This run uses the IHP SG13G2 PDK with a modified .lib file. The gates' delay, capacitance and power values were changed, so the results differ from those of the original IHP SG13G2. The other PDK files (.lef, .gds, wire RC) are unchanged.

**src/rtl/csr_file.sv**
```systemverilog
// csr_file: machine-mode CSR file with 64-bit cycle/instret counters and a forwarded read port
`ifndef REG_BUS
`define REG_BUS 32
`endif
`ifndef CSR_ADDR_BUS
`define CSR_ADDR_BUS 12
`endif
module csr_file (
    input  logic                     clk,
    input  logic                     rst_n,
    input  logic                     excp_csr_we_i,
    input  logic [`CSR_ADDR_BUS-1:0] excp_csr_waddr_i,
    input  logic [`REG_BUS-1:0]      excp_csr_wdata_i,
    input  logic                     exu_csr_we_i,
    input  logic [`CSR_ADDR_BUS-1:0] exu_csr_waddr_i,
    input  logic [`REG_BUS-1:0]      exu_csr_wdata_i,
    input  logic [`CSR_ADDR_BUS-1:0] csr_raddr_i,
    output logic [`REG_BUS-1:0]      csr_rdata_o,
    input  logic                     inst_retire_i,
    input  logic                     timer_irq_i,
    output logic [`REG_BUS-1:0]      csr_mtvec_o,
    output logic [`REG_BUS-1:0]      csr_mepc_o,
    output logic [`REG_BUS-1:0]      csr_mstatus_o
);
    logic                     we, wr_ok;
    logic [`CSR_ADDR_BUS-1:0] waddr;
    logic [`REG_BUS-1:0]      wdata, wval, rd;
    logic [`REG_BUS-1:0]      mstatus_q, mstatus_d, mie_q, mie_d, mtvec_q, mtvec_d;
    logic [`REG_BUS-1:0]      mscratch_q, mscratch_d, mepc_q, mepc_d;
    logic [`REG_BUS-1:0]      mcause_q, mcause_d, mtval_q, mtval_d;
    logic [63:0]              mcycle_q, mcycle_d, minstret_q, minstret_d;
    always_comb begin
        we    = excp_csr_we_i | exu_csr_we_i;
        waddr = excp_csr_we_i ? excp_csr_waddr_i : exu_csr_waddr_i;
        wdata = excp_csr_we_i ? excp_csr_wdata_i : exu_csr_wdata_i;
        wval  = waddr == 12'h300 ? (wdata & 32'h0000_0088) | 32'h0000_1800 :
                waddr == 12'h304 ? wdata & 32'h0000_0080 :
                (waddr == 12'h305 || waddr == 12'h341) ? wdata & ~32'h3 : wdata;
        wr_ok = we && (waddr inside {12'h300, 12'h304, 12'h305, 12'h340, 12'h341, 12'h342,
                                     12'h343, 12'hB00, 12'hB80, 12'hB02, 12'hB82});
        mstatus_d  = (wr_ok && waddr == 12'h300) ? wval : mstatus_q;
        mie_d      = (wr_ok && waddr == 12'h304) ? wval : mie_q;
        mtvec_d    = (wr_ok && waddr == 12'h305) ? wval : mtvec_q;
        mscratch_d = (wr_ok && waddr == 12'h340) ? wval : mscratch_q;
        mepc_d     = (wr_ok && waddr == 12'h341) ? wval : mepc_q;
        mcause_d   = (wr_ok && waddr == 12'h342) ? wval : mcause_q;
        mtval_d    = (wr_ok && waddr == 12'h343) ? wval : mtval_q;
        // A half-write freezes the other half for that edge: no increment, no carry
        mcycle_d   = (wr_ok && waddr == 12'hB00) ? {mcycle_q[63:32], wval} :
                     (wr_ok && waddr == 12'hB80) ? {wval, mcycle_q[31:0]} : mcycle_q + 64'd1;
        minstret_d = (wr_ok && waddr == 12'hB02) ? {minstret_q[63:32], wval} :
                     (wr_ok && waddr == 12'hB82) ? {wval, minstret_q[31:0]} :
                     minstret_q + {63'd0, inst_retire_i};
        case (csr_raddr_i)
            12'h300: rd = mstatus_q;
            12'h301: rd = 32'h4000_1100;
            12'h304: rd = mie_q;
            12'h305: rd = mtvec_q;
            12'h340: rd = mscratch_q;
            12'h341: rd = mepc_q;
            12'h342: rd = mcause_q;
            12'h343: rd = mtval_q;
            12'h344: rd = {24'h0, timer_irq_i, 7'h0};
            12'hB00: rd = mcycle_q[31:0];
            12'hB80: rd = mcycle_q[63:32];
            12'hB02: rd = minstret_q[31:0];
            12'hB82: rd = minstret_q[63:32];
            default: rd = '0;
        endcase
        csr_rdata_o = (wr_ok && waddr == csr_raddr_i) ? wval : rd;
    end
    always_ff @(posedge clk or negedge rst_n) begin
        if (!rst_n) begin
            mstatus_q  <= 32'h0000_1800;
            mie_q      <= '0;
            mtvec_q    <= '0;
            mscratch_q <= '0;
            mepc_q     <= '0;
            mcause_q   <= '0;
            mtval_q    <= '0;
            mcycle_q   <= '0;
            minstret_q <= '0;
        end else begin
            mstatus_q  <= mstatus_d;
            mie_q      <= mie_d;
            mtvec_q    <= mtvec_d;
            mscratch_q <= mscratch_d;
            mepc_q     <= mepc_d;
            mcause_q   <= mcause_d;
            mtval_q    <= mtval_d;
            mcycle_q   <= mcycle_d;
            minstret_q <= minstret_d;
        end
    end
    assign csr_mtvec_o   = mtvec_q;
    assign csr_mepc_o    = mepc_q;
    assign csr_mstatus_o = mstatus_q;
endmodule

```
**config.mk**
```make
export PLATFORM = ihp-sg13g2
export DESIGN_NAME = csr_file
export DESIGN_NICKNAME = d
export VERILOG_FILES = /design/src/rtl/csr_file.sv
export SDC_FILE = /design/constraint.sdc
export NUM_CORES = 1
export LEC_CHECK = 0
export BUFFER_PORTS_ARGS = -buffer_cell sg13g2_buf_2
export CORE_UTILIZATION = 40
export CTS_BUF_LIST = sg13g2_buf_4
export DETAILED_ROUTE_END_ITERATION = 10
export LIB_FILES = /design/modified/sg13g2_stdcell_typ_1p20V_25C.lib
export SETUP_SLACK_MARGIN = 0.3
export SYNTH_ARGS = -nofsm -noshare
export SYNTH_HDL_FRONTEND = slang
export SYNTH_SLANG_ARGS = --single-unit
export TNS_END_PERCENT = 50
```
**constraint.sdc**
```tcl
create_clock -name clk -period 1.8 [get_ports clk]
set_input_delay 0.09 -clock clk [delete_from_list [all_inputs] [get_ports clk]]
set_output_delay 0.09 -clock clk [all_outputs]
set_load 0.05 [all_outputs]
```
**ihp-sg13g2_excerpts/config.mk**
```make
# From ihp-sg13g2/config.mk (excerpt)
# A value set with ?= is a default, which the design's own settings replace.
export DONT_USE_CELLS += \
sg13g2_lgcp_1 \
sg13g2_sighold \
sg13g2_slgcp_1 \
sg13g2_dfrbp_2
export CORE_MARGIN ?= 17.5
export PLACE_DENSITY ?= 0.65
export MIN_ROUTING_LAYER    ?= Metal2
export MAX_ROUTING_LAYER    ?= Metal5
```
**ihp-sg13g2_excerpts/tech.lef**
```lef
# From ihp-sg13g2/lef/sg13g2_tech.lef (excerpt)
LAYER Metal1
  TYPE ROUTING ;
  DIRECTION HORIZONTAL ;
  PITCH 0.42 ;
  WIDTH 0.16 ;
END Metal1
LAYER Metal2
  TYPE ROUTING ;
  DIRECTION VERTICAL ;
  PITCH 0.48 ;
  WIDTH 0.20 ;
END Metal2
LAYER Metal3
  TYPE ROUTING ;
  DIRECTION HORIZONTAL ;
  PITCH 0.42 ;
  WIDTH 0.20 ;
END Metal3
LAYER Metal4
  TYPE ROUTING ;
  DIRECTION VERTICAL ;
  PITCH 0.48 ;
  WIDTH 0.20 ;
END Metal4
LAYER Metal5
  TYPE ROUTING ;
  DIRECTION HORIZONTAL ;
  PITCH 0.42 ;
  WIDTH 0.20 ;
END Metal5
# From ihp-sg13g2/lef/sg13g2_stdcell.lef (excerpt)
SITE CoreSite
  CLASS CORE ;
  SIZE 0.48 BY 3.78 ;
END CoreSite
```
**ihp-sg13g2_excerpts/setRC.tcl**
```tcl
# From ihp-sg13g2/setRC.tcl (excerpt)
# kohm/um and pF/um, for estimates until the routed wires are extracted.
set_layer_rc -layer Metal2 -resistance 2.53519E-03 -capacitance 1.69121E-04
set_layer_rc -layer Metal3 -resistance 1.54329E-03 -capacitance 1.82832E-04
set_layer_rc -layer Metal4 -resistance 6.31424E-04 -capacitance 1.66454E-04
set_layer_rc -layer Metal5 -resistance 6.84051E-04 -capacitance 8.57431E-05
set_wire_rc -signal -resistance 2.07259E-03 -capacitance 1.73072E-04
set_wire_rc -clock -resistance 2.48603E-03 -capacitance 1.44812E-04
```
**ihp-sg13g2_excerpts/modified/cells.lib**
```liberty
/* modified .lib: these are not the original PDK's values */
/* An excerpt, not the whole library; the values are the modified ones that the flow read. Cells:
   for some kinds of gate, the type with the most instances after synthesis of run 1. Some cells of
   the worst setup path after layout of run 1 are included. Some of that path's arcs have their
   delay table, with only the index points near the path's slews and loads. Of an arc's conditions,
   only those that set its delay on the path are kept. Further tables are examples, with their first
   few index points only. Everything else is left out. */
/* /design/modified/sg13g2_stdcell_typ_1p20V_25C.lib (modified) */
library (sg13g2_stdcell_typ_1p20V_25C) {
  delay_model : table_lookup;
  capacitive_load_unit (1,pf);
  leakage_power_unit : "1pW";
  time_unit : "1ns";
  voltage_unit : "1V";
  nom_voltage : 1.2;
  power_lut_template (POWER_7x7ds1) {
    variable_1 : input_transition_time;
    variable_2 : total_output_net_capacitance;
  }
  lu_table_template (TIMING_DELAY_7x7ds1) {
    variable_1 : input_net_transition;
    variable_2 : total_output_net_capacitance;
  }
  power_lut_template (passive_POWER_7x1ds1) {
    variable_1 : input_transition_time;
  }
  cell (sg13g2_a21oi_2) {
    area : 14.5152;
    pin (Y) {
      direction : "output";
      function : "!((A1*A2)+B1)";
      max_capacitance : 0.6;
      timing () {
        related_pin : "B1";
        timing_sense : negative_unate;
        timing_type : combinational;
        when : "(A1 * !A2)";
        cell_rise (TIMING_DELAY_7x7ds1) {
          index_1 ("0.0186, 0.0966");
          index_2 ("0.001, 0.0468");
          values ( \
            "0.0442191, 0.194918", \
            "0.0726597, 0.233677" \
          );
        }
      }
    }
    pin (A1) {
      direction : "input";
      capacitance : 0.00447604;
    }
    pin (A2) {
      direction : "input";
      capacitance : 0.00468182;
    }
    pin (B1) {
      direction : "input";
      capacitance : 0.00434288;
    }
  }
  cell (sg13g2_a221oi_1) {
    area : 14.5152;
    cell_leakage_power : 157.856;
    pin (Y) {
      direction : "output";
      function : "!((A1*A2)+(B1*B2)+C1)";
      max_capacitance : 0.3;
    }
    pin (A1) {
      direction : "input";
      capacitance : 0.00228424;
    }
    pin (A2) {
      direction : "input";
      capacitance : 0.0023119;
    }
    pin (B1) {
      direction : "input";
      capacitance : 0.00225189;
    }
    pin (B2) {
      direction : "input";
      capacitance : 0.00232585;
    }
    pin (C1) {
      direction : "input";
      capacitance : 0.00219904;
    }
  }
  cell (sg13g2_and2_1) {
    area : 9.072;
    cell_leakage_power : 255.955;
    pin (X) {
      direction : "output";
      function : "(A*B)";
      max_capacitance : 0.3;
    }
    pin (A) {
      direction : "input";
      capacitance : 0.0021866;
    }
    pin (B) {
      direction : "input";
      capacitance : 0.00218106;
    }
  }
  cell (sg13g2_and3_1) {
    area : 12.7008;
    pin (X) {
      direction : "output";
      function : "(A*B*C)";
      max_capacitance : 0.3;
      timing () {
        related_pin : "C";
        timing_sense : positive_unate;
        timing_type : combinational;
        cell_rise (TIMING_DELAY_7x7ds1) {
          index_1 ("0.0186, 0.0966");
          index_2 ("0.001, 0.0234");
          values ( \
            "0.0875211, 0.151575", \
            "0.1122, 0.176809" \
          );
        }
      }
    }
    pin (A) {
      direction : "input";
      capacitance : 0.00218072;
    }
    pin (B) {
      direction : "input";
      capacitance : 0.00216239;
    }
    pin (C) {
      direction : "input";
      capacitance : 0.00216933;
    }
  }
  cell (sg13g2_buf_1) {
    area : 7.2576;
    cell_leakage_power : 214.015;
    pin (X) {
      direction : "output";
      function : "A";
      max_capacitance : 0.3;
      timing () {
        related_pin : "A";
        timing_sense : positive_unate;
        timing_type : combinational;
        cell_fall (TIMING_DELAY_7x7ds1) {
          index_1 ("0.0186, 0.0966");
          index_2 ("0.001, 0.0234, 0.039");
          values ( \
            "0.0511174, 0.104654, 0.138491", \
            "0.0829169, 0.137872, 0.171772" \
          );
        }
      }
    }
    pin (A) {
      direction : "input";
      capacitance : 0.00149384;
    }
  }
  cell (sg13g2_dfrbpq_1) {
    area : 48.9888;
    cell_leakage_power : 1046.56;
    pin (Q) {
      direction : "output";
      function : "IQ";
      max_capacitance : 0.3;
      timing () {
        related_pin : "CLK";
        timing_sense : non_unate;
        timing_type : rising_edge;
        cell_rise (TIMING_DELAY_7x7ds1) {
          index_1 ("0.0186, 0.0966");
          index_2 ("0.001, 0.0234");
          values ( \
            "0.151623, 0.214909", \
            "0.188067, 0.251911" \
          );
        }
      }
    }
    pin (CLK) {
      direction : "input";
      capacitance : 0.00224344;
      internal_power () {
        rise_power (passive_POWER_7x1ds1) {
          index_1 ("0.0186, 0.0966");
          values ( \
            "0.00894791, 0.00863501" \
          );
        }
      }
    }
    pin (D) {
      direction : "input";
      capacitance : 0.00114989;
    }
    pin (RESET_B) {
      direction : "input";
      capacitance : 0.00412019;
    }
    ff (IQ,IQN) {
      clear : "RESET_B'";
      clocked_on : "CLK";
      next_state : "D";
    }
  }
  cell (sg13g2_inv_1) {
    area : 5.4432;
    cell_leakage_power : 79.384;
    pin (Y) {
      direction : "output";
      function : "!(A)";
      max_capacitance : 0.3;
      timing () {
        related_pin : "A";
        timing_sense : negative_unate;
        timing_type : combinational;
        cell_rise (TIMING_DELAY_7x7ds1) {
          index_1 ("0.0186, 0.0966, 0.174");
          index_2 ("0.001, 0.0234");
          values ( \
            "0.0275567, 0.113762", \
            "0.0533768, 0.170688", \
            "0.0662755, 0.21578" \
          );
        }
      }
    }
    pin (A) {
      direction : "input";
      capacitance : 0.00272408;
    }
  }
  cell (sg13g2_mux2_1) {
    area : 18.144;
    cell_leakage_power : 347.338;
    pin (X) {
      direction : "output";
      function : "(!S*A0)+(S*A1)";
      max_capacitance : 0.3;
      timing () {
        related_pin : "A0";
        timing_sense : positive_unate;
        timing_type : combinational;
        cell_rise (TIMING_DELAY_7x7ds1) {
          index_1 ("0.0186, 0.0966");
          index_2 ("0.001, 0.0234, 0.039");
          values ( \
            "0.0956479, 0.181146, 0.234887", \
            "0.138643, 0.224544, 0.278402" \
          );
        }
      }
    }
    pin (A0) {
      direction : "input";
      capacitance : 0.00186297;
    }
    pin (A1) {
      direction : "input";
      capacitance : 0.00193269;
    }
    pin (S) {
      direction : "input";
      capacitance : 0.00338371;
    }
  }
  cell (sg13g2_nand2_1) {
    area : 7.2576;
    cell_leakage_power : 86.9328;
    pin (Y) {
      direction : "output";
      function : "!(A*B)";
      max_capacitance : 0.3;
      internal_power () {
        related_pin : "B";
        rise_power (POWER_7x7ds1) {
          index_1 ("0.0186, 0.0966");
          index_2 ("0.001, 0.0234");
          values ( \
            "0.00107416, 0.00115541", \
            "0.000990158, 0.00108045" \
          );
        }
      }
    }
    pin (A) {
      direction : "input";
      capacitance : 0.00222217;
    }
    pin (B) {
      direction : "input";
      capacitance : 0.00229315;
    }
  }
  cell (sg13g2_nand4_1) {
    area : 10.8864;
    pin (Y) {
      direction : "output";
      function : "!(A*B*C*D)";
      max_capacitance : 0.3;
      timing () {
        related_pin : "D";
        timing_sense : negative_unate;
        timing_type : combinational;
        cell_fall (TIMING_DELAY_7x7ds1) {
          index_1 ("0.0186, 0.0966, 0.174");
          index_2 ("0.001, 0.0234, 0.039");
          values ( \
            "0.0970589, 0.305241, 0.448624", \
            "0.127289, 0.339282, 0.483087", \
            "0.148005, 0.36672, 0.511154" \
          );
        }
      }
    }
    pin (A) {
      direction : "input";
      capacitance : 0.00221069;
    }
    pin (B) {
      direction : "input";
      capacitance : 0.00231796;
    }
    pin (C) {
      direction : "input";
      capacitance : 0.00233238;
    }
    pin (D) {
      direction : "input";
      capacitance : 0.00230949;
    }
  }
  cell (sg13g2_nor2_1) {
    area : 7.2576;
    cell_leakage_power : 162.53;
    pin (Y) {
      direction : "output";
      function : "!(A+B)";
      max_capacitance : 0.3;
    }
    pin (A) {
      direction : "input";
      capacitance : 0.00304068;
    }
    pin (B) {
      direction : "input";
      capacitance : 0.00291906;
    }
  }
  cell (sg13g2_nor4_2) {
    area : 21.7728;
    pin (Y) {
      direction : "output";
      function : "!(A+B+C+D)";
      max_capacitance : 0.6;
      timing () {
        related_pin : "C";
        timing_sense : negative_unate;
        timing_type : combinational;
        cell_rise (TIMING_DELAY_7x7ds1) {
          index_1 ("0.0186, 0.0966");
          index_2 ("0.001, 0.0468, 0.078");
          values ( \
            "0.106128, 0.425147, 0.6391", \
            "0.133591, 0.45545, 0.67005" \
          );
        }
      }
    }
    pin (A) {
      direction : "input";
      capacitance : 0.00575888;
    }
    pin (B) {
      direction : "input";
      capacitance : 0.00571716;
    }
    pin (C) {
      direction : "input";
      capacitance : 0.00567206;
    }
    pin (D) {
      direction : "input";
      capacitance : 0.00553397;
    }
  }
  cell (sg13g2_o21ai_1) {
    area : 9.072;
    cell_leakage_power : 197.558;
    pin (Y) {
      direction : "output";
      function : "!((A1+A2)*B1)";
      max_capacitance : 0.3;
      timing () {
        related_pin : "A1";
        timing_sense : negative_unate;
        timing_type : combinational;
        cell_rise (TIMING_DELAY_7x7ds1) {
          index_1 ("0.0186, 0.0966, 0.174");
          index_2 ("0.001, 0.0234");
          values ( \
            "0.0561469, 0.187847", \
            "0.0800926, 0.215067", \
            "0.0956626, 0.238363" \
          );
        }
      }
      internal_power () {
        related_pin : "B1";
        rise_power (POWER_7x7ds1) {
          index_1 ("0.0186, 0.0966");
          index_2 ("0.001, 0.0234, 0.039");
          values ( \
            "0.00176066, 0.00229458, 0.00228666", \
            "0.00160122, 0.0020492, 0.00208971" \
          );
        }
      }
    }
    pin (A1) {
      direction : "input";
      capacitance : 0.00330412;
    }
    pin (A2) {
      direction : "input";
      capacitance : 0.00327379;
    }
    pin (B1) {
      direction : "input";
      capacitance : 0.00314544;
    }
  }
  cell (sg13g2_or2_1) {
    area : 9.072;
    cell_leakage_power : 156.257;
    pin (X) {
      direction : "output";
      function : "(A+B)";
      max_capacitance : 0.3;
      timing () {
        related_pin : "A";
        timing_sense : positive_unate;
        timing_type : combinational;
        cell_rise (TIMING_DELAY_7x7ds1) {
          index_1 ("0.0186, 0.0966, 0.174");
          index_2 ("0.001, 0.0234, 0.039");
          values ( \
            "0.055803, 0.121118, 0.164116", \
            "0.0925951, 0.158428, 0.201479", \
            "0.116322, 0.183015, 0.226026" \
          );
        }
      }
    }
    pin (A) {
      direction : "input";
      capacitance : 0.00204906;
    }
    pin (B) {
      direction : "input";
      capacitance : 0.00190661;
    }
  }
  cell (sg13g2_xnor2_1) {
    area : 14.5152;
    cell_leakage_power : 284.36;
    pin (Y) {
      direction : "output";
      function : "!(A^B)";
      max_capacitance : 0.3;
      timing () {
        related_pin : "A";
        timing_sense : non_unate;
        timing_type : combinational;
        cell_rise (TIMING_DELAY_7x7ds1) {
          index_1 ("0.0186, 0.0966, 0.174");
          index_2 ("0.001, 0.0234, 0.039");
          values ( \
            "0.0402531, 0.137947, 0.204497", \
            "0.060634, 0.161751, 0.22857", \
            "0.0732949, 0.182312, 0.249708" \
          );
        }
      }
    }
    pin (A) {
      direction : "input";
      capacitance : 0.00455365;
    }
    pin (B) {
      direction : "input";
      capacitance : 0.00412153;
    }
  }
}
```
The following results are with the modified .lib, not the original.
### Yosys cells after proc, flatten, opt, wreduce, memory -nomap -nowiden

Index checks and enable logic that the tools add are counted.

* output and inout bits: 128
* logic and storage cells: 67
* bits of input ports: 106
* register bits after elaboration: 352

* equality and inequality tests: 27
* add/sub/neg operators: 2
* multiplexer cells: 11
* reduce and logical (&&, ||, !) cells: 15
* bitwise gates (word level): 1

Operator list (count)
* 32-bit one-hot mux with 13 select lines: 1
* 12-bit by 10-bit equality test with 1-bit output (second input constant): 16
* 32-bit two-way mux: 6
* 64-bit two-way mux: 2
* 12-bit equality test (second input constant): 8
* 64-bit by 1-bit adder with 64-bit output: 1
* 64-bit by 1-bit adder with 64-bit output (second input constant): 1
* 1-bit logical AND: 13
* 12-bit equality test: 1
* 12-bit two-way mux: 1
* 11-bit nonzero test: 1
* 2-bit != test (second input constant): 2
* 2-bit two-way mux: 1
* 1-bit logical OR: 1
* 1-bit OR: 1

### Longest topological paths before layout

Gate-level depths: netlist of run 1.

* word-level depth: 8
* depth in mapped cells: 13
* depth with buffers taken out: 7

### Least setup slack after synthesis of run 1

No wires, ideal clock.

* path type: in2out
* start point: in excp_csr_we_i
* end point: out csr_rdata_o[18]
* data arrival time: 1611 ps
* data required time: 1710 ps
* stages on the path: 12
* buffers on the path: 5
* setup slack: 99 ps
* cells stage by stage: buf_4 -> nor3_1 -> nand4_1 -> buf_2 -> a221oi_1 -> buf_2 -> a221oi_1 -> nor4_2 -> buf_8 -> buf_4 -> nor2_1 -> a21oi_1

* cells in the longest elaborated chain, start to end: 6
* elaborated cells on any way between the ends: 21
* those cells by class: eq/ne (12); mux (5); bitwise (1); reduce/logical (3)

RTL lines
* start: declaration: line 11 `input logic excp_csr_we_i,`
* 12-bit two-way mux: line 34 `waddr = excp_csr_we_i ? excp_csr_waddr_i : exu_csr_waddr_i;`
* 12-bit by 10-bit equality test with 1-bit output, or another cell as far along: line 36, 39
* 11-bit nonzero test: line 39 `wr_ok = we && (waddr inside {12'h300, 12'h304, 12'h305, 12'h340, 12'h341, 12'h342,`
* 1-bit logical AND: line 39
* 1-bit logical AND: line 70 `csr_rdata_o = (wr_ok && waddr == csr_raddr_i) ? wval : rd;`
* 32-bit two-way mux (*): line 70
* end: declaration: line 18 `` output logic [`REG_BUS-1:0] csr_rdata_o, ``

Mark *: on every way between the ends. The rest lies on a longest branch, timed or not.

### Worst setup path in the final report of run 1

* start point: reg mcycle_q[27]
* end point: reg mcycle_q[39]

* cells in the longest elaborated chain, start to end: 2

RTL lines
* start: declaration: line 31 `logic [63:0] mcycle_q, mcycle_d, minstret_q, minstret_d;`
* start signal: assignment: line 91 `mcycle_q <= mcycle_d;`
* 64-bit by 1-bit adder with 64-bit output: line 50 `(wr_ok && waddr == 12'hB80) ? {wval, mcycle_q[31:0]} : mcycle_q + 64'd1;`
* 64-bit two-way mux: line 50

Every way passes these cells. The select of a mux whose other input is x is not followed.
A chain may end at the register's enable or synchronous reset.

### Cells and area after synthesis of run 1, for the excerpt's cell types

Instances and area
* dfrbpq_1: count 352, area of all instances 17244.1 um^2
* nand2_1: count 272, area of all instances 1974.1 um^2
* o21ai_1: count 237, area of all instances 2150.1 um^2
* buf_1: count 201, area of all instances 1458.8 um^2
* a221oi_1: count 123, area of all instances 1785.4 um^2
* nor2_1: count 113, area of all instances 820.1 um^2
* mux2_1: count 101, area of all instances 1832.5 um^2
* and2_1: count 90, area of all instances 816.5 um^2
* inv_1: count 79, area of all instances 430.0 um^2
* nand4_1: count 55, area of all instances 598.8 um^2
* and3_1: count 27, area of all instances 342.9 um^2
* xnor2_1: count 14, area of all instances 203.2 um^2
* or2_1: count 11, area of all instances 99.8 um^2
* nor4_2: count 10, area of all instances 217.7 um^2
* a21oi_2: count 1, area of all instances 14.5 um^2
* types not in the excerpt (21): count 713, area of all instances 7514.8 um^2
* all cells: count 2399, area of all instances 37503.2 um^2

### Slew, load and delay along the final worst setup path of run 1

Loads are pin plus wire capacitance. Wire resistance can move a delay away from a plain table lookup.

* path type: reg2reg
* launch clock arrival: 0.4373 ns

Arcs
* dfrbpq_1: timing arc CLK to Q, edge in and out rise to rise, wire delay to the input 0.0000 ns, slew at the input 0.0417 ns, fanout 2, load capacitance 0.0084 pF, cell delay 0.1832 ns
* nand4_1: timing arc D to Y, edge in and out rise to fall, wire delay to the input 0.0001 ns, slew at the input 0.0425 ns, fanout 1, load capacitance 0.0118 pF, cell delay 0.2071 ns
* buf_2: timing arc A to X, edge in and out fall to fall, wire delay to the input 0.0002 ns, slew at the input 0.1888 ns, fanout 2, load capacitance 0.0146 pF, cell delay 0.1393 ns
* nor4_2: timing arc C to Y, edge in and out fall to rise, wire delay to the input 0.0001 ns, slew at the input 0.0386 ns, fanout 1, load capacitance 0.0094 pF, cell delay 0.1721 ns
* nand4_1: timing arc A to Y, edge in and out rise to fall, wire delay to the input 0.0002 ns, slew at the input 0.1789 ns, fanout 1, load capacitance 0.0032 pF, cell delay 0.1431 ns
* buf_2: timing arc A to X, edge in and out fall to fall, wire delay to the input 0.0000 ns, slew at the input 0.1132 ns, fanout 3, load capacitance 0.0282 pF, cell delay 0.1355 ns
* buf_2: timing arc A to X, edge in and out fall to fall, wire delay to the input 0.0001 ns, slew at the input 0.0552 ns, fanout 1, load capacitance 0.0075 pF, cell delay 0.0843 ns
* buf_1: timing arc A to X, edge in and out fall to fall, wire delay to the input 0.0001 ns, slew at the input 0.0249 ns, fanout 1, load capacitance 0.0053 pF, cell delay 0.0639 ns
* a21oi_2: timing arc B1 to Y, edge in and out fall to rise, wire delay to the input 0.0000 ns, slew at the input 0.0253 ns, fanout 1, load capacitance 0.0181 pF, cell delay 0.1030 ns
* buf_8: timing arc A to X, edge in and out rise to rise, wire delay to the input 0.0004 ns, slew at the input 0.1097 ns, fanout 4, load capacitance 0.0272 pF, cell delay 0.1049 ns
* buf_1: timing arc A to X, edge in and out rise to rise, wire delay to the input 0.0003 ns, slew at the input 0.0296 ns, fanout 1, load capacitance 0.0078 pF, cell delay 0.0720 ns
* buf_8: timing arc A to X, edge in and out rise to rise, wire delay to the input 0.0001 ns, slew at the input 0.0394 ns, fanout 3, load capacitance 0.0108 pF, cell delay 0.0677 ns
* and3_1: timing arc C to X, edge in and out rise to rise, wire delay to the input 0.0000 ns, slew at the input 0.0194 ns, fanout 3, load capacitance 0.0106 pF, cell delay 0.1153 ns
* nor3_2: timing arc C to Y, edge in and out rise to fall, wire delay to the input 0.0000 ns, slew at the input 0.0517 ns, fanout 1, load capacitance 0.0060 pF, cell delay 0.0441 ns
* nor3_2: timing arc C to Y, edge in and out fall to rise, wire delay to the input 0.0000 ns, slew at the input 0.0488 ns, fanout 1, load capacitance 0.0032 pF, cell delay 0.0759 ns

* data arrival time: 2.1506 ns
* data required time: 2.0814 ns
* setup slack: -0.0692 ns

The following results are with the modified .lib, not the original.
==> summary.txt, run 1 <==
Outcome
  – Outcome: finished, violations left
  – Failing checks: fanout limit, setup timing

Cells and area
  – Area Overhead vs Synth: 28.7%
  – Commonest cells after routing, fill and taps aside: buf_1, buf_2, dfrbpq_1
  – Most common cell after layout, fill and taps aside: buf_1
  – Share of cells above drive strength 1: a little under 30%
  – Filler instances: between 5000 and 6000
  – # diodes: 0
  – Fin nets: about 3300
  – Post-route non-filler standard cell count: approximately 3200
  – Storage element area: between 15000 and 20000 sq um
  – Final core utilization: around 52%
  – Multi-input gate area: 17000 sq um

Detailed routing
  – Wirelength per Cell: 40.0 um
  – Wire length on Metal3: just under 60 mm
  – Total wire length: 128 mm
  – Vias per inst: around 7
  – Top Metal Used: Metal5
  – Vias: between 20000 and 25000
  – Detail Route Antenna Nets: 0
  – DRC: 0
  – Drt first pass iters: 5
  – Routed wl Metal4: 13.1 mm
  – 1st-iter DRT viols: 2371
  – WL Metal2: 54.5 mm

Synthesis
  – Compound-Gate Fraction of Synth Area: 17.3%
  – Synth unique cells: 36
  – Area of the mapped netlist: 37500 sq um
  – #FFs+latches synth: 352
  – Top_reg_cell synth: dfrbpq_1
  – Main combinational cell family by area after synthesis: simple AND/OR/NAND/NOR gates
  – Syn Area/Cell: between 15 and 20 sq um
  – Xor/xnor cell area share of the yosys netlist: less than 1%
  – Mapped Nets: ~2500
  – Post-synthesis simple-gate area fraction: slightly above 20%
  – Seq/Total Area, Yosys: 46.0%
  – Mux share of post-synthesis cell area: roughly 5.0%
  – Mapped Cells: around 2400
  – YS warnings: 1

Clocking
  – CTS tree: built
  – CTS root buffer: buf_4
  – Clock Path Buffers: 3
  – H-tree Lvls: 4
  – CTS Buf Count: between 90 and 100
  – Clock Latency Late Sink: 0.44 ns
  – Clock transition at path regs: 0.04 ns
  – CTS Sinks: about 350

Floorplanning
  – Die width: about 340 um
  – Die height: 341 um
  – Core Region: around 90000 sq um
  – Row cnt: 80
  – N_taps: 0
  – # IOs: approximately 230
  – Die area: 116000 sq um
  – Starting Density: approximately 41%

STA
  – Final Setup Violations: 21
  – Max-fanout violation count: 1
  – Final Skew: 0.0352 ns
  – Worst Max-Slew Pin Slew: between 0.3 and 0.4 ns
  – Setup WS post-layout: -0.0692 ns
  – Final period utilization: 104%
  – Final max-slew violation count: 0
  – Hold slack final: between 0.1 and 0.15 ns
  – RSZ-0062 raised after global routing: true
  – Slew headroom: between 80% and 90%
  – Hold Fails Final Rpt: 0
  – Min Tclk post-route: around 1.9 ns
  – Max Clk Rate: about 530 MHz

Global routing
  – Initial antenna violation count: 0
  – Vias in the first global route: around 21000
  – Global-route wire length before repair: ~180 mm
  – GR Overflow Total: 0
  – Largest net degree at the start of global routing: 17
  – Gr usage total: around 14%

Critical path
  – Crit Path Class: register to register
  – WP data required: about 2.1 ns
  – Startpoint Class: register
  – CP Data Arrival Time: between 2 and 2.5 ns
  – Critical path peak fanout: 4
  – Critical Path End Type: register

Power and ir drop
  – PnR Total Power: between 10000 and 15000 uW
  – Gate power share: under 10%
  – Psw: ~2800 uW
  – Clock power share: between 20 and 30%
  – Peak VDD IR: 11.3 mV
  – Leakage: around 4.6 uW
  – Power Density: between 200 and 300 nW/um^2
  – Switching share of power: between 10% and 20%
  – Cell internal pwr: between 10000 and 15000 uW
  – Sequential share of power: just over 60%

Placement
  – DP Cell Count: roughly 2900
  – Pre-CTS WS: -0.287 ns
  – Global placement routability congestion: between 0.6 and 0.7
  – Port Buffers: roughly 230
  – DP HPWL: 102 mm

Min path
  – Hold Path Class: input port to register

Job
  – Max Cap Viol: 0
-- synthesized netlist by cell type (20+ instances only) --
cell type  count  share of area (%)
dfrbpq_1     352                 46
nand2_1      272                5.3
o21ai_1      237                5.7
buf_1        201                3.9
buf_2        132                3.2
a21oi_1      123                3.0
a221oi_1     123                4.8
nor2_1       113                2.2
a22oi_1      108                3.1
mux2_1       101                4.9
and2_1        90                2.2
inv_1         79                1.1
nor2b_1       61                1.5
nor3_1        61                1.5
nand3_1       58                1.4
nand4_1       55                1.6
buf_4         41                1.6
and3_1        27               0.91
nand2b_1      20               0.48
-- power groups by stage --
stage / Clock [uW] / Combinational (uW) / Sequential, uW
floorplan: 0 / 568 / 8850
global placement: 0 / 974 / 8940
detailed placement: 0 / 991 / 8950
CTS: 4100 / 1030 / 8860
global route: 4510 / 1240 / 8880
finish: 4190 / 1160 / 8880
-- layout make-up --
type	instances	area share (%)
sequential	352	35.8
multi-input combinational	1573	35.2
timing repair buffer	1049	23.8
clock buffer	136	4.09
inverter	81	0.924
clock inverter	8	0.128
-- worst max-delay path, cell delays in order, from the launching register on --
cell and delay (ns):
dfrbpq_1 0.18, nand4_1 0.21, buf_2 0.14, nor4_2 0.17, nand4_1 0.14, buf_2 0.14
buf_2 0.08, buf_1 0.06, a21oi_2 0.10, buf_8 0.10, buf_1 0.07, buf_8 0.07
and3_1 0.12, nor3_2 0.04, nor3_2 0.08
-- flip-flops by register name, indices dropped and copies added, names as in the netlist --
register / flops
mscratch_q: 32
csr_mstatus_o: 32
mtval_q: 32
csr_mepc_o: 32
mcause_q: 32
csr_mtvec_o: 32
minstret_q: 64
mcycle_q: 64
mie_q: 32
-- kinds of logic after synthesis --
logic type,after synthesis
muxes,102
buffers and inverters,474
and+or+nand+nor,845
xor gates and xnor gates,15
AOI/OAI and AO/OA,611
DFF,352
-- what timing repair did --
action	4_1_cts	5_1_grt
setup buffers	51	108
endpoints found under the setup margin	122	160
gates resized for setup	248	337
hold buffers	2	0
hold endpoints to repair	6	0
pin swaps	79	169
-- stage by stage --
step	area (sq um)	setup TNS (ns)
2_1_floorplan	37600	0
3_3_place_gp	41200	-7.32
3_5_place_dp	41200	-12.47
4_1_cts	45200	0
5_1_grt	48300	-3.90
6_report	48300	-0.786
-- per-layer routing --
metal	global-route usage [%]	up-vias
Metal1	-	10200
Metal2	30.6	10700
Metal3	23.1	1573
Metal4	1.28	68
Metal5	0.217	-
-- path summary, 6_finish.rpt --
check / start / end / slack [ns] / depth (start not counted)
worst max register to register: mcycle_q[27] / mcycle_q[39] / -0.07 / 14
max in group asynchronous: rst_n / mcycle_q[53] / 0.70 / 5
worst min register to register: mie_q[19] / mie_q[19] / 0.25 / 1
worst min-delay path: excp_csr_wdata_i[18] / minstret_q[50] / 0.11 / 4
worst max-delay path: mcycle_q[27] / mcycle_q[39] / -0.07 / 14
min in group asynchronous: rst_n / mscratch_q[25] / 0.28 / 2
(Power assumes the default switching activity.)
==> run 2, diff against run 1 <==
--- a/config.mk
+++ b/config.mk
@@ -10,6 +10,7 @@
 export CTS_BUF_LIST = sg13g2_buf_4
 export DETAILED_ROUTE_END_ITERATION = 10
 export LIB_FILES = /design/modified/sg13g2_stdcell_typ_1p20V_25C.lib
+export PLACE_DENSITY_LB_ADDON = 0.15
 export SETUP_SLACK_MARGIN = 0.3
 export SYNTH_ARGS = -nofsm -noshare
 export SYNTH_HDL_FRONTEND = slang
==> constraint.sdc (replaced) <==
create_clock -name clk -period 2.4 [get_ports clk]
set_input_delay 0.12 -clock clk [delete_from_list [all_inputs] [get_ports clk]]
set_output_delay 0.12 -clock clk [all_outputs]
set_load 0.005 [all_outputs]
The following results are with the modified .lib, not the original.
==> summary.txt, run 2 (same netlist as run 1, synthesis figures left out) <==
Outcome
  – Outcome: finished, violations left
  – Failing checks: fanout limit

Clocking
  – CTS Sinks: 352 (unchanged)
  – CTS Buf Count: 100 (+4.2%)
  – Clock Path Buffers: 3 (unchanged)
  – Clock Latency Late Sink: 0.45 ns (about the same)
  – CTS tree: built
  – CTS root buffer: buf_4
  – Clock transition at path regs: 0.04 ns (about the same)
  – H-tree Lvls: 4 (unchanged)

Detailed routing
  – Detail Route Antenna Nets: 0 (unchanged)
  – Vias per inst: 7.19 (+2.3%)
  – Wirelength per Cell: 43.1 um (+7.8%)
  – DRC: 0 (unchanged)
  – Vias: 20100 (-10%)
  – Drt first pass iters: 5 (unchanged)
  – Total wire length: 121 mm (-5.7%)
  – 1st-iter DRT viols: 1832 (-23%)

Cells and area
  – Most common cell after layout, fill and taps aside: dfrbpq_1
  – Filler instances: 5687 (+10%)
  – Commonest cells after routing, fill and taps aside: dfrbpq_1, buf_1, buf_2
  – Share of cells above drive strength 1: 17.7% (-12 points)
  – Fin nets: 2853 (-12%)
  – Largest regs: mcycle_q x64, minstret_q x64
  – # diodes: 0 (unchanged)
  – Area Overhead vs Synth: 10.2%

STA
  – Max-fanout violation count: 1 (unchanged)
  – Hold Fails Final Rpt: 0 (unchanged)
  – Worst Max-Slew Pin Slew: 0.543 ns (+0.172 ns)
  – Final period utilization: 88.8% (-15 points)
  – Setup TNS: 0 ns (+0.786 ns)
  – Final Skew: 0.0339 ns (-0.00132 ns)
  – RSZ-0062 raised after global routing: true
  – Slew headroom: 78.3% (-6.9 points)
  – Final Setup Violations: 0 (-100%)
  – Final max-slew violation count: 0 (unchanged)
  – Max Clk Rate: 469 MHz (-12%)
  – Min Tclk post-route: 2.13 ns (+0.261 ns)

Critical path
  – Crit Path Class: register to register
  – CP max stage cell: nand4_1
  – Critical path peak fanout: 5 (+1)
  – Crit-path max cell delay: 0.30 ns (+0.09 ns)
  – WP data required: 2.69 ns (+0.61 ns)
  – Startpoint Class: register
  – CP Data Arrival Time: 2.42 ns (+0.27 ns)
  – CP cell instances: nand4_1 > nor2_2 > nand4_1 > buf_1 > or4_1 > nor3_2 > buf_2 > nand2_1 > a221oi_1
  – R2R depth: 9 (-5)
  – Critical Path End Type: register
  – Cell mode on critical path: nand4_1

Floorplanning
  – Row cnt: 80 (unchanged)
  – Die height: 341 um (unchanged)
  – # IOs: 234 (unchanged)
  – Core Region: 92500 sq um (unchanged)
  – Starting Density: 40.6% (unchanged)
  – N_taps: 0 (unchanged)
  – Die area: 116000 sq um (unchanged)
  – Die width: 341 um (unchanged)

Power and ir drop
  – Peak VDD IR: 5.36 mV (-53%)
  – PnR Total Power: 10700 uW (-25%)
  – Power Density: 258 nW/um^2 (-12%)
  – Leakage: 4.83 uW (+5.6%)

Global routing
  – Global-route wire length before repair: 169 mm (-4.6%)
  – Gr usage total: 13.2% (-0.41 points)
  – GR Overflow Total: 0 (unchanged)
  – Vias in the first global route: 19900 (-7.3%)
  – Initial antenna violation count: 0 (unchanged)
  – Largest net degree at the start of global routing: 17 (unchanged)

Placement
  – Port Buffers: 233 (unchanged)
  – Global placement routability congestion: 0.602 (-2.1%)
  – DP HPWL: 98.5 mm (-3.3%)

Min path
  – WHS Path Cells: 5 (+1)
  – Hold Path Class: input port to register

Job
  – Max Cap Viol: 0 (unchanged)
[run 2: path summary, 6_finish.rpt]
path | start | end | slack, ns
worst max register to register | mcycle_q[28] | mcycle_q[58] | 0.27
min in group asynchronous | rst_n | mcause_q[26] | 0.13
worst min-delay path | exu_csr_wdata_i[11] | mcycle_q[43] | 0.12
worst max-delay path | mcycle_q[28] | mcycle_q[58] | 0.27
worst min register to register | mie_q[16] | mie_q[16] | 0.25
max in group asynchronous | rst_n | mscratch_q[11] | 1.54
[run 2: through the flow]
| step | instances | util [%] | cell area, sq um | worst slack, ns | hold WS (ns) |
|---|---|---|---|---|---|
| floorplan | 2399 | - | 37500 | 0.881 | 0.214 |
| global placement | 2635 | 42.0 | 38900 | 0.120 | 0.242 |
| detailed placement | 2635 | 42.0 | 38900 | 0.0823 | 0.243 |
| CTS | 2794 | 44.5 | 41200 | 0.289 | 0.0755 |
| global route | 2800 | 44.7 | 41300 | 0.227 | 0.0688 |
| finish | 2800 | 44.7 | 41300 | 0.269 | 0.122 |
[run 2: critical path: cells and delay by family, from the launching register on]
family | cells | cell delay, ns
AND/OR/NAND/NOR | 6 | 1.24
buffers and inverters | 2 | 0.33
flip-flops | 1 | 0.23
AO/OA/AOI/OAI | 1 | 0.16
[run 2: where the power goes]
group | internal, uW | total (uW) | switching (uW)
registers | 6530 | 6680 | 147
clock network | 1830 | 3310 | 1480
logic | 199 | 665 | 465
total | 8560 | 10700 | 2100
[run 2: final cells by class]
class | instances | area, sq um | share of cell area [%]
sequential | 352 | 17200 | 41.7
clock inverter | 9 | 65.3 | 0.158
clock buffer | 146 | 2120 | 5.13
inverter | 81 | 445 | 1.08
timing repair buffer | 639 | 5220 | 12.6
multi-input combinational | 1573 | 16200 | 39.3
[run 2: timing repair]
item | CTS | global route
gates resized for setup | 24 | 22
endpoints found under the hold margin | 3 | 0
setup buffers | 3 | 6
pin swaps | 2 | 11
hold buffers | 1 | 0
setup endpoints to repair | 32 | 42
[run 2: routing by layer]
| layer | wire [um] | GRT usage [%] |
|---|---|---|
| Metal5 | 333 | 0 |
| Metal4 | 7530 | 0.638 |
| Metal3 | 59200 | 23.3 |
| Metal2 | 53700 | 29.4 |
==> run 3, diff against run 2 <==
--- a/config.mk
+++ b/config.mk
@@ -11,6 +11,7 @@
 export DETAILED_ROUTE_END_ITERATION = 10
 export LIB_FILES = /design/modified/sg13g2_stdcell_typ_1p20V_25C.lib
 export PLACE_DENSITY_LB_ADDON = 0.15
+export REMOVE_ABC_BUFFERS = 1
 export SETUP_SLACK_MARGIN = 0.3
 export SYNTH_ARGS = -nofsm -noshare
 export SYNTH_HDL_FRONTEND = slang
The following results are with the modified .lib, not the original.
==> summary.txt, run 3 (same netlist as run 1, synthesis figures left out) <==
Clocking
  – CTS Sinks: 352 (unchanged)
  – CTS tree: built
  – CTS root buffer: buf_4
  – Clock transition at path regs: 0.03 ns (about the same)
  – Clock Latency Late Sink: 0.44 ns (about the same)
  – H-tree Lvls: 4 (unchanged)
  – Clock Path Buffers: 3 (unchanged)
  – CTS Buf Count: 101 (+1.0%)

Power and ir drop
  – Power Density: 256 nW/um^2 (-0.62%)
  – Clock power share: 31.3% (+0.2 points)
  – Switching share of power: 19.0% (-0.68 points)
  – Leakage: 4.81 uW (-0.31%)
  – Gate power share: 5.8% (-0.4 points)
  – Cell internal pwr: 8580 uW (+0.29%)
  – Sequential share of power: 62.9% (+0.2 points)
  – Peak VDD IR: 8.18 mV (+53%)
  – Psw: 2010 uW (-4.0%)

STA
  – Final Setup Violations: 0 (unchanged)
  – Min Tclk post-route: 2.06 ns (-0.0726 ns)
  – Hold slack final: 0.0720 ns (-0.0500 ns)
  – Slew headroom: 75.5% (-2.8 points)
  – Max Clk Rate: 486 MHz (+3.5%)
  – Final period utilization: 85.7% (-3.0 points)
  – Max-fanout violation count: 1 (unchanged)
  – Final Skew: 0.0284 ns (-0.00546 ns)
  – RSZ-0062 raised after global routing: true
  – Final max-slew violation count: 0 (unchanged)
  – Hold Fails Final Rpt: 0 (unchanged)
  – Worst Max-Slew Pin Slew: 0.613 ns (+0.0703 ns)

Detailed routing
  – Detail Route Antenna Nets: 0 (unchanged)
  – Vias per inst: 7.06 (-1.7%)
  – Drt first pass iters: 5 (unchanged)
  – DRC: 0 (unchanged)
  – 1st-iter DRT viols: 1596 (-13%)
  – Wirelength per Cell: 41.8 um (-3.1%)
  – Total wire length: 117 mm (-3.0%)
  – Vias: 19800 (-1.6%)

Cells and area
  – Storage element area: 17200 sq um (unchanged)
  – Largest regs: mcycle_q x64, minstret_q x64
  – Filler instances: 5748 (+1.1%)
  – Fin nets: 2855 (+0.070%)
  – Commonest cells after routing, fill and taps aside: dfrbpq_1, buf_1, buf_2
  – Area Overhead vs Synth: 10.2% (about the same)
  – Most common cell after layout, fill and taps aside: dfrbpq_1
  – Multi-input gate area: 16200 sq um (-0.30%)
  – Post-route non-filler standard cell count: 2803 (+0.11%)
  – # diodes: 0 (unchanged)
  – Share of cells above drive strength 1: 17.6% (-0.090 points)

Outcome
  – Outcome: finished, violations left
  – Failing checks: fanout limit

Placement
  – Port Buffers: 233 (unchanged)
  – DP HPWL: 94.4 mm (-4.1%)
  – Global placement routability congestion: 0.581 (-3.5%)
  – DP Cell Count: 2628 (-0.27%)

Global routing
  – GR Overflow Total: 0 (unchanged)
  – Vias in the first global route: 19700 (-0.98%)
  – Initial antenna violation count: 0 (unchanged)
  – Largest net degree at the start of global routing: 17 (unchanged)
  – Global-route wire length before repair: 166 mm (-1.9%)
  – Gr usage total: 12.8% (-0.36 points)

Critical path
  – Crit Path Class: input port to output port
  – Critical Path End Type: output port
  – WP data required: 2.28 ns (-0.41 ns)
  – CP Data Arrival Time: 1.94 ns (-0.48 ns)
  – Critical path peak fanout: 8 (+3)
  – Startpoint Class: input port

Floorplanning
  – # IOs: 234 (unchanged)
  – Die area: 116000 sq um (unchanged)
  – N_taps: 0 (unchanged)
  – Row cnt: 80 (unchanged)
  – Starting Density: 40.6% (unchanged)
  – Core Region: 92500 sq um (unchanged)
  – Die width: 341 um (unchanged)
  – Die height: 341 um (unchanged)

Min path
  – Hold Path Class: input port to register

Job
  – Max Cap Viol: 0 (unchanged)
## run 3: cell types whose count changed in the layout (fill, tap and decap cells not counted), sizes merged
| cell | delta |
|---|---|
| buf | -1 |
| dlygate4sd3 | +4 |
## run 3: final cells by class
cell class / count / share of cell area (%)
multi-input combinational: 1573 / 39.1
timing repair buffer: 640 / 12.7
sequential: 352 / 41.7
clock buffer: 148 / 5.20
clock inverter: 9 / 0.158
inverter: 81 / 1.08
## run 3: path summary, 6_finish.rpt
path	startpoint	to	slack [ns]	depth (start not counted)
max	csr_raddr_i[6]	csr_rdata_o[26]	0.34	9
min	excp_csr_wdata_i[20]	csr_mtvec_o[20]	0.07	4
max reg2reg	mcycle_q[8]	mcycle_q[54]	0.35	7
min reg2reg	mie_q[11]	mie_q[11]	0.25	1
max in group asynchronous	rst_n	csr_mstatus_o[2]	1.55	5
min in group asynchronous	rst_n	mcycle_q[20]	0.08	2
## run 3: critical path, cell delays in order
cell	delay [ns]
buf_2	0.10
or4_1	0.30
or3_1	0.28
buf_1	0.33
nor2_1	0.33
a221oi_1	0.09
nand2_1	0.07
mux2_1	0.20
buf_2	0.11
## run 3: stage by stage
step	worst slack (ns)	TNS, ns	total power (uW)	cell area, sq um	util [%]
after detailed placement	0.0720	0	7320	38800	42.0
final	0.342	0	10600	41300	44.7
after global routing	0.260	0	10900	41300	44.7
after global placement	0.169	0	7320	38800	42.0
after floorplan	-0.462	-45.99	6910	33800	-
after CTS	0.285	0	10500	41100	44.5
## run 3: metal layers
metal / wire length (um) / share of wire [%] / global-route usage, %
Metal2: 52600 / 45 / 28.3
Metal3: 57400 / 49 / 22.7
Metal4: 6570 / 5.6 / 0.758
Metal5: 522 / 0.45 / 0.0381
## run 3: what timing repair did
action | 4_1_cts | 5_1_grt
endpoints found under the hold margin | 2 | 2
hold buffers | 1 | 4
setup buffers | 5 | 8
endpoints found under the setup margin | 28 | 42
gates resized for setup | 11 | 21
pin swaps | 4 | 9
## run 3: power by group through the flow
| stage | Clock (uW) | Combinational, uW | Sequential [uW] |
|---|---|---|---|
| finish | 3320 | 619 | 6660 |
| global route | 3570 | 681 | 6680 |
| CTS | 3280 | 604 | 6660 |
| detailed placement | 0 | 597 | 6730 |
| global placement | 0 | 592 | 6720 |
| floorplan | 0 | 241 | 6670 |
